### src/rtl/seq_alu.sv
// seq_alu: registered ALU with start/busy/done handshake, N/V/C/Z flags and a shift-add multiply
module seq_alu #(
  parameter int WIDTH = 8,
  parameter int CNTW = 4
) (
  input  logic             clk,
  input  logic             rst,
  input  logic             start,
  input  logic [3:0]       op,
  input  logic [WIDTH-1:0] in1,
  input  logic [WIDTH-1:0] in2,
  output logic             busy,
  output logic             done,
  output logic [WIDTH-1:0] result,
  output logic [WIDTH-1:0] result_hi,
  output logic [7:0]       sreg
);
  localparam logic [3:0] OP_COM = 4'b0001, OP_SUB = 4'b0010, OP_MUL = 4'b0011, OP_NEG = 4'b0100,
                         OP_INC = 4'b0101, OP_LSR = 4'b0110, OP_LSL = 4'b0111, OP_MOV = 4'b1000,
                         OP_ADD = 4'b1010, OP_ADC = 4'b1011, OP_AND = 4'b1100, OP_OR  = 4'b1101;
  typedef enum logic {IDLE, MUL_RUN} state_t;
  state_t state, state_n;
  logic [CNTW-1:0] cnt;
  logic [2*WIDTH-1:0] acc, mcand, prod;
  logic [WIDTH-1:0] mplier, r;
  logic [WIDTH:0] sum, diff;
  logic [3:0] f;
  logic wr;
  always_comb begin
    state_n = (state == IDLE) ? ((start && op == OP_MUL) ? MUL_RUN : IDLE)
                              : ((cnt == CNTW'(1)) ? IDLE : MUL_RUN);
    prod = acc + (mplier[0] ? mcand : '0);
  end
  always_comb begin
    sum = {1'b0, in1} + {1'b0, in2} + (WIDTH+1)'(op == OP_ADC && sreg[0]);
    diff = {1'b0, in1} - {1'b0, in2};
    r = result;
    f = sreg[3:0];
    wr = 1'b1;
    case (op)
      OP_COM: begin r = ~in1; f = {1'b0, r[WIDTH-1], ~|r, 1'b1}; end
      OP_SUB: begin
        r = diff[WIDTH-1:0];
        f = {(in1[WIDTH-1] != in2[WIDTH-1]) && (r[WIDTH-1] != in1[WIDTH-1]), r[WIDTH-1], ~|r, diff[WIDTH]};
      end
      OP_NEG: begin r = '0 - in1; f = {r == {1'b1, {(WIDTH-1){1'b0}}}, r[WIDTH-1], ~|r, |r}; end
      OP_INC: begin r = in1 + WIDTH'(1); f = {in1 == {1'b0, {(WIDTH-1){1'b1}}}, r[WIDTH-1], ~|r, sreg[0]}; end
      OP_LSR: begin r = in1 >> 1; f = {in1[0], 1'b0, ~|r, in1[0]}; end
      OP_LSL: begin r = in1 << 1; f = {r[WIDTH-1] ^ in1[WIDTH-1], r[WIDTH-1], ~|r, in1[WIDTH-1]}; end
      OP_MOV: r = in2;
      OP_ADD, OP_ADC: begin
        r = sum[WIDTH-1:0];
        f = {(in1[WIDTH-1] == in2[WIDTH-1]) && (r[WIDTH-1] != in1[WIDTH-1]), r[WIDTH-1], ~|r, sum[WIDTH]};
      end
      OP_AND: begin r = in1 & in2; f = {1'b0, r[WIDTH-1], ~|r, sreg[0]}; end
      OP_OR:  begin r = in1 | in2; f = {1'b0, r[WIDTH-1], ~|r, sreg[0]}; end
      default: wr = 1'b0;
    endcase
  end
  always_ff @(posedge clk) begin
    if (rst) begin
      state <= IDLE;
      cnt <= '0;
      acc <= '0;
      mcand <= '0;
      mplier <= '0;
      busy <= 1'b0;
      done <= 1'b0;
      result <= '0;
      result_hi <= '0;
      sreg <= '0;
    end else begin
      state <= state_n;
      done <= 1'b0;
      if (state == IDLE && start) begin
        if (op == OP_MUL) begin
          mcand <= {{WIDTH{1'b0}}, in1};
          mplier <= in2;
          acc <= '0;
          cnt <= CNTW'(WIDTH);
          busy <= 1'b1;
        end else begin
          done <= 1'b1;
          if (wr) begin
            result <= r;
            result_hi <= '0;
            sreg <= {4'b0, f};
          end
        end
      end else if (state == MUL_RUN) begin
        acc <= prod;
        mcand <= mcand << 1;
        mplier <= mplier >> 1;
        cnt <= cnt - CNTW'(1);
        if (cnt == CNTW'(1)) begin
          result <= prod[WIDTH-1:0];
          result_hi <= prod[2*WIDTH-1:WIDTH];
          sreg <= {4'b0, sreg[3], sreg[2], ~|prod, |prod[2*WIDTH-1:WIDTH]};
          busy <= 1'b0;
          done <= 1'b1;
        end
      end
    end
  end
endmodule

### config.mk
export PLATFORM = ihp-sg13g2
export DESIGN_NAME = seq_alu
export DESIGN_NICKNAME = d
export VERILOG_FILES = /design/src/rtl/seq_alu.sv
export SDC_FILE = /design/constraint.sdc
export NUM_CORES = 1
export LEC_CHECK = 0
export ABC_AREA = 1
export BUFFER_PORTS_ARGS = -buffer_cell sg13g2_buf_2
export CAP_MARGIN = 20
export CELL_PAD_IN_SITES_DETAIL_PLACEMENT = 1
export CELL_PAD_IN_SITES_GLOBAL_PLACEMENT = 1
export CORE_MARGIN = 25
export CORE_UTILIZATION = 44
export DETAILED_ROUTE_END_ITERATION = 6
export PLACE_DENSITY = 0.78
export SETUP_SLACK_MARGIN = 0.05
export SYNTH_ARGS = -nofsm -noshare
export SYNTH_HDL_FRONTEND = slang
export SYNTH_SLANG_ARGS = --single-unit
### constraint.sdc
create_clock -name clk -period 4.8 [get_ports clk]
set_input_delay 0.24 -clock clk [delete_from_list [all_inputs] [get_ports clk]]
set_output_delay 0.24 -clock clk [all_outputs]
set_load 0.1 [all_outputs]
==> impl_metrics.env <==
export IMPL_grt_usage_pct=8.72
export IMPL_antenna_found_initial=0
export IMPL_finalHoldViolCount=0
export IMPL_layout_min_cycle_time_ns=2.29
export IMPL_layout_drive_gt1_share_pct=10.5
export IMPL_start_kind="flop"
export IMPL_cts_max_level=4
export IMPL_rsz0062_at_grt="false"
export IMPL_crit_path_top_delay_cell="dfrbpq_1"
export IMPL_tapCellCount=0
export IMPL_yosysUniqueCellTypes=35
export IMPL_io_pins=49
export IMPL_overflow=0
export IMPL_fillers=1600
export IMPL_ant_nets=0
export IMPL_synth_top_area_share_pct=34.7
export IMPL_place_congestion=0.528
export IMPL_arrival_ns=2.47
export IMPL_synth_most_common_cell="nand2_1"
export IMPL_cts_made_buffers=17
export IMPL_hold_path_class="in -> reg"
export IMPL_tightest_slew_ns=0.501
export IMPL_synth_warnings=1
export IMPL_seq_area_frac_synth_pct=34.7
export IMPL_cts_buffer_depth=2
export IMPL_nets=940
export IMPL_synth_area_um2=9470
export IMPL_crit_top_cell="nand2_2"
export IMPL_grt_pass1_wl_um=39300
export IMPL_grt_max_degree=17
export IMPL_root_buffer="buf_8"
export IMPL_drt_first_iter_violations=308
export IMPL_crit_required_ns=4.97
export IMPL_synth_seq_cells=67
export IMPL_cp_end_kind="flop"
export IMPL_synth_area_leaders="dfrbpq_1 (35%), nand2_1 (9.6%), a21oi_1 (9.1%)"
export IMPL_slew_viol_final=0
export IMPL_route_detailed_drc=0
export IMPL_start_util_pct=45.2
export IMPL_vias=5601
export IMPL_criticalPathCategory="reg -> reg"
export IMPL_synth_ff_type="dfrbpq_1"
export IMPL_dieHeight_um=197
export IMPL_netlist_instances=789
export IMPL_core_area_um2=21000
export IMPL_wire_per_inst_um=27.0
export IMPL_cts_sinks=67
export IMPL_cts_resized_gates=0
export IMPL_yosysTopAreaCell="dfrbpq_1"
export IMPL_powerDensity_nw_per_um2=153
export IMPL_hpwl_um=20600
export IMPL_fin_skew_ns=0.00728
export IMPL_instances_no_fill=928
export IMPL_first_pass_iters=5
export IMPL_fmax_mhz=436
export IMPL_cap_viol_max_count=0
export IMPL_antenna_cells=0
export IMPL_ir_worst_vdd_uv=5590
export IMPL_area_delta_synth_final_pct=17.3
export IMPL_cts_setup_buffers=0
export IMPL_violations="max-fanout violations"
export IMPL_cts_tree="built"
export IMPL_dieArea_um2=38700
export IMPL_clk_latency_ns=0.30
export IMPL_drt_wl_total_um=25000
export IMPL_synth_top_cells_by_count="nand2_1 (125), a21oi_1 (95), inv_1 (92), nor2_1 (91), dfrbpq_1 (67)"
export IMPL_grt_pass1_vias=5963
export IMPL_max_slew_margin_rel_pct=80.0
export IMPL_syn_avg_cell_area_um2=12.0
export IMPL_setup_viol=0
export IMPL_numPortBuffers=44
export IMPL_fin_crit_sh_pct=47.8
export IMPL_cpPeakStageDelay_ns=0.22
export IMPL_hold_buffers=0
export IMPL_detail_route_vias_per_cell=6.04
export IMPL_drv_fanout=1
export IMPL_outcome="finished, violations left"
export IMPL_die_w_um=197
export IMPL_tns_ns=0
export IMPL_p_leak_nw=564
export IMPL_rows=38
export IMPL_crit_fanout=6
export IMPL_clk_pin_slew_ns=0.03
export IMPL_placedCellCount=898
## worst paths after layout
path | startpoint | to | slack [ns] | cells after the start
max | mplier[0] | sreg[0] | 2.51 | 26
min | rst | acc[1] | 0.10 | 2
max reg2reg | mplier[0] | sreg[0] | 2.51 | 26
min reg2reg | busy | busy | 0.30 | 2
## sequential cells by signal, indices dropped and copies added (netlist names), 4 cells and up
name / count
result_hi: 8
result: 8
mplier: 8
cnt: 4
acc: 16
mcand: 16
sreg: 4
## cells in the final DEF, fill, tap and decap left out, types with 41 or more instances in the layout
| master | instances |
|---|---|
| inv_1 | 105 |
| tiehi | 67 |
| nand3_1 | 41 |
| buf_1 | 42 |
| dfrbpq_1 | 67 |
| buf_2 | 44 |
| nand2_1 | 125 |
| a21oi_1 | 95 |
| o21ai_1 | 65 |
| nor2_1 | 91 |
## per-stage QoR
stage,cell area [um^2],power [mW],setup WS (ns),hold slack (ns),util (%)
floorplan,9970,0.934,2.89,0.283,-
global placement,10300,0.985,2.63,0.286,49.1
detailed placement,10300,0.989,2.51,0.297,49.1
CTS,11100,1.71,2.54,0.0801,53.0
global route,11100,1.76,2.32,0.0668,53.0
finish,11100,1.70,2.51,0.103,53.0
## metal layers
| metal | vias up | wire (um) | track usage [%] | part of all wire, % |
|---|---|---|---|---|
| Metal2 | 2636 | 12500 | 20.9 | 50 |
| Metal3 | 109 | 11800 | 14.6 | 47 |
| Metal4 | 0 | 660 | 0.0228 | 2.6 |
| Metal5 | - | 0 | 0 | 0 |
| Metal1 | 2856 | - | - | - |
## cells by family after synthesis
group / Yosys count / synth area share, %
simple gates: 358 / 31.6
compound gates: 192 / 19.5
buf+inv: 140 / 9.54
flops: 67 / 34.7
xor+xnor: 30 / 4.60
other cells: 2 / 0.153
## area by class of cell
cell class / count / area, um^2 / area share, %
Multi-Input combinational cell: 580 / 5270 / 47.5
Clock inverter: 13 / 70.8 / 0.637
Sequential cell: 67 / 3280 / 29.5
Timing Repair Buffer: 86 / 704 / 6.34
Clock buffer: 17 / 749 / 6.75
Tie cell: 71 / 515 / 4.64
Inverter: 94 / 515 / 4.64
## critical path, delay by kind of cell (launching register included)
kind	cells	cell delay, ns
simple gates	22	1.40
compound gates	2	0.27
flops	1	0.22
buf+inv	1	0.15
xor+xnor	1	0.12
## power by group
part	switching, mW	internal, mW
Sequential	0.00792	0.777
Combinational	0.151	0.0512
Clock	0.209	0.506
Total	0.368	1.33
Note: power is estimated with default switching activity, not from simulation.
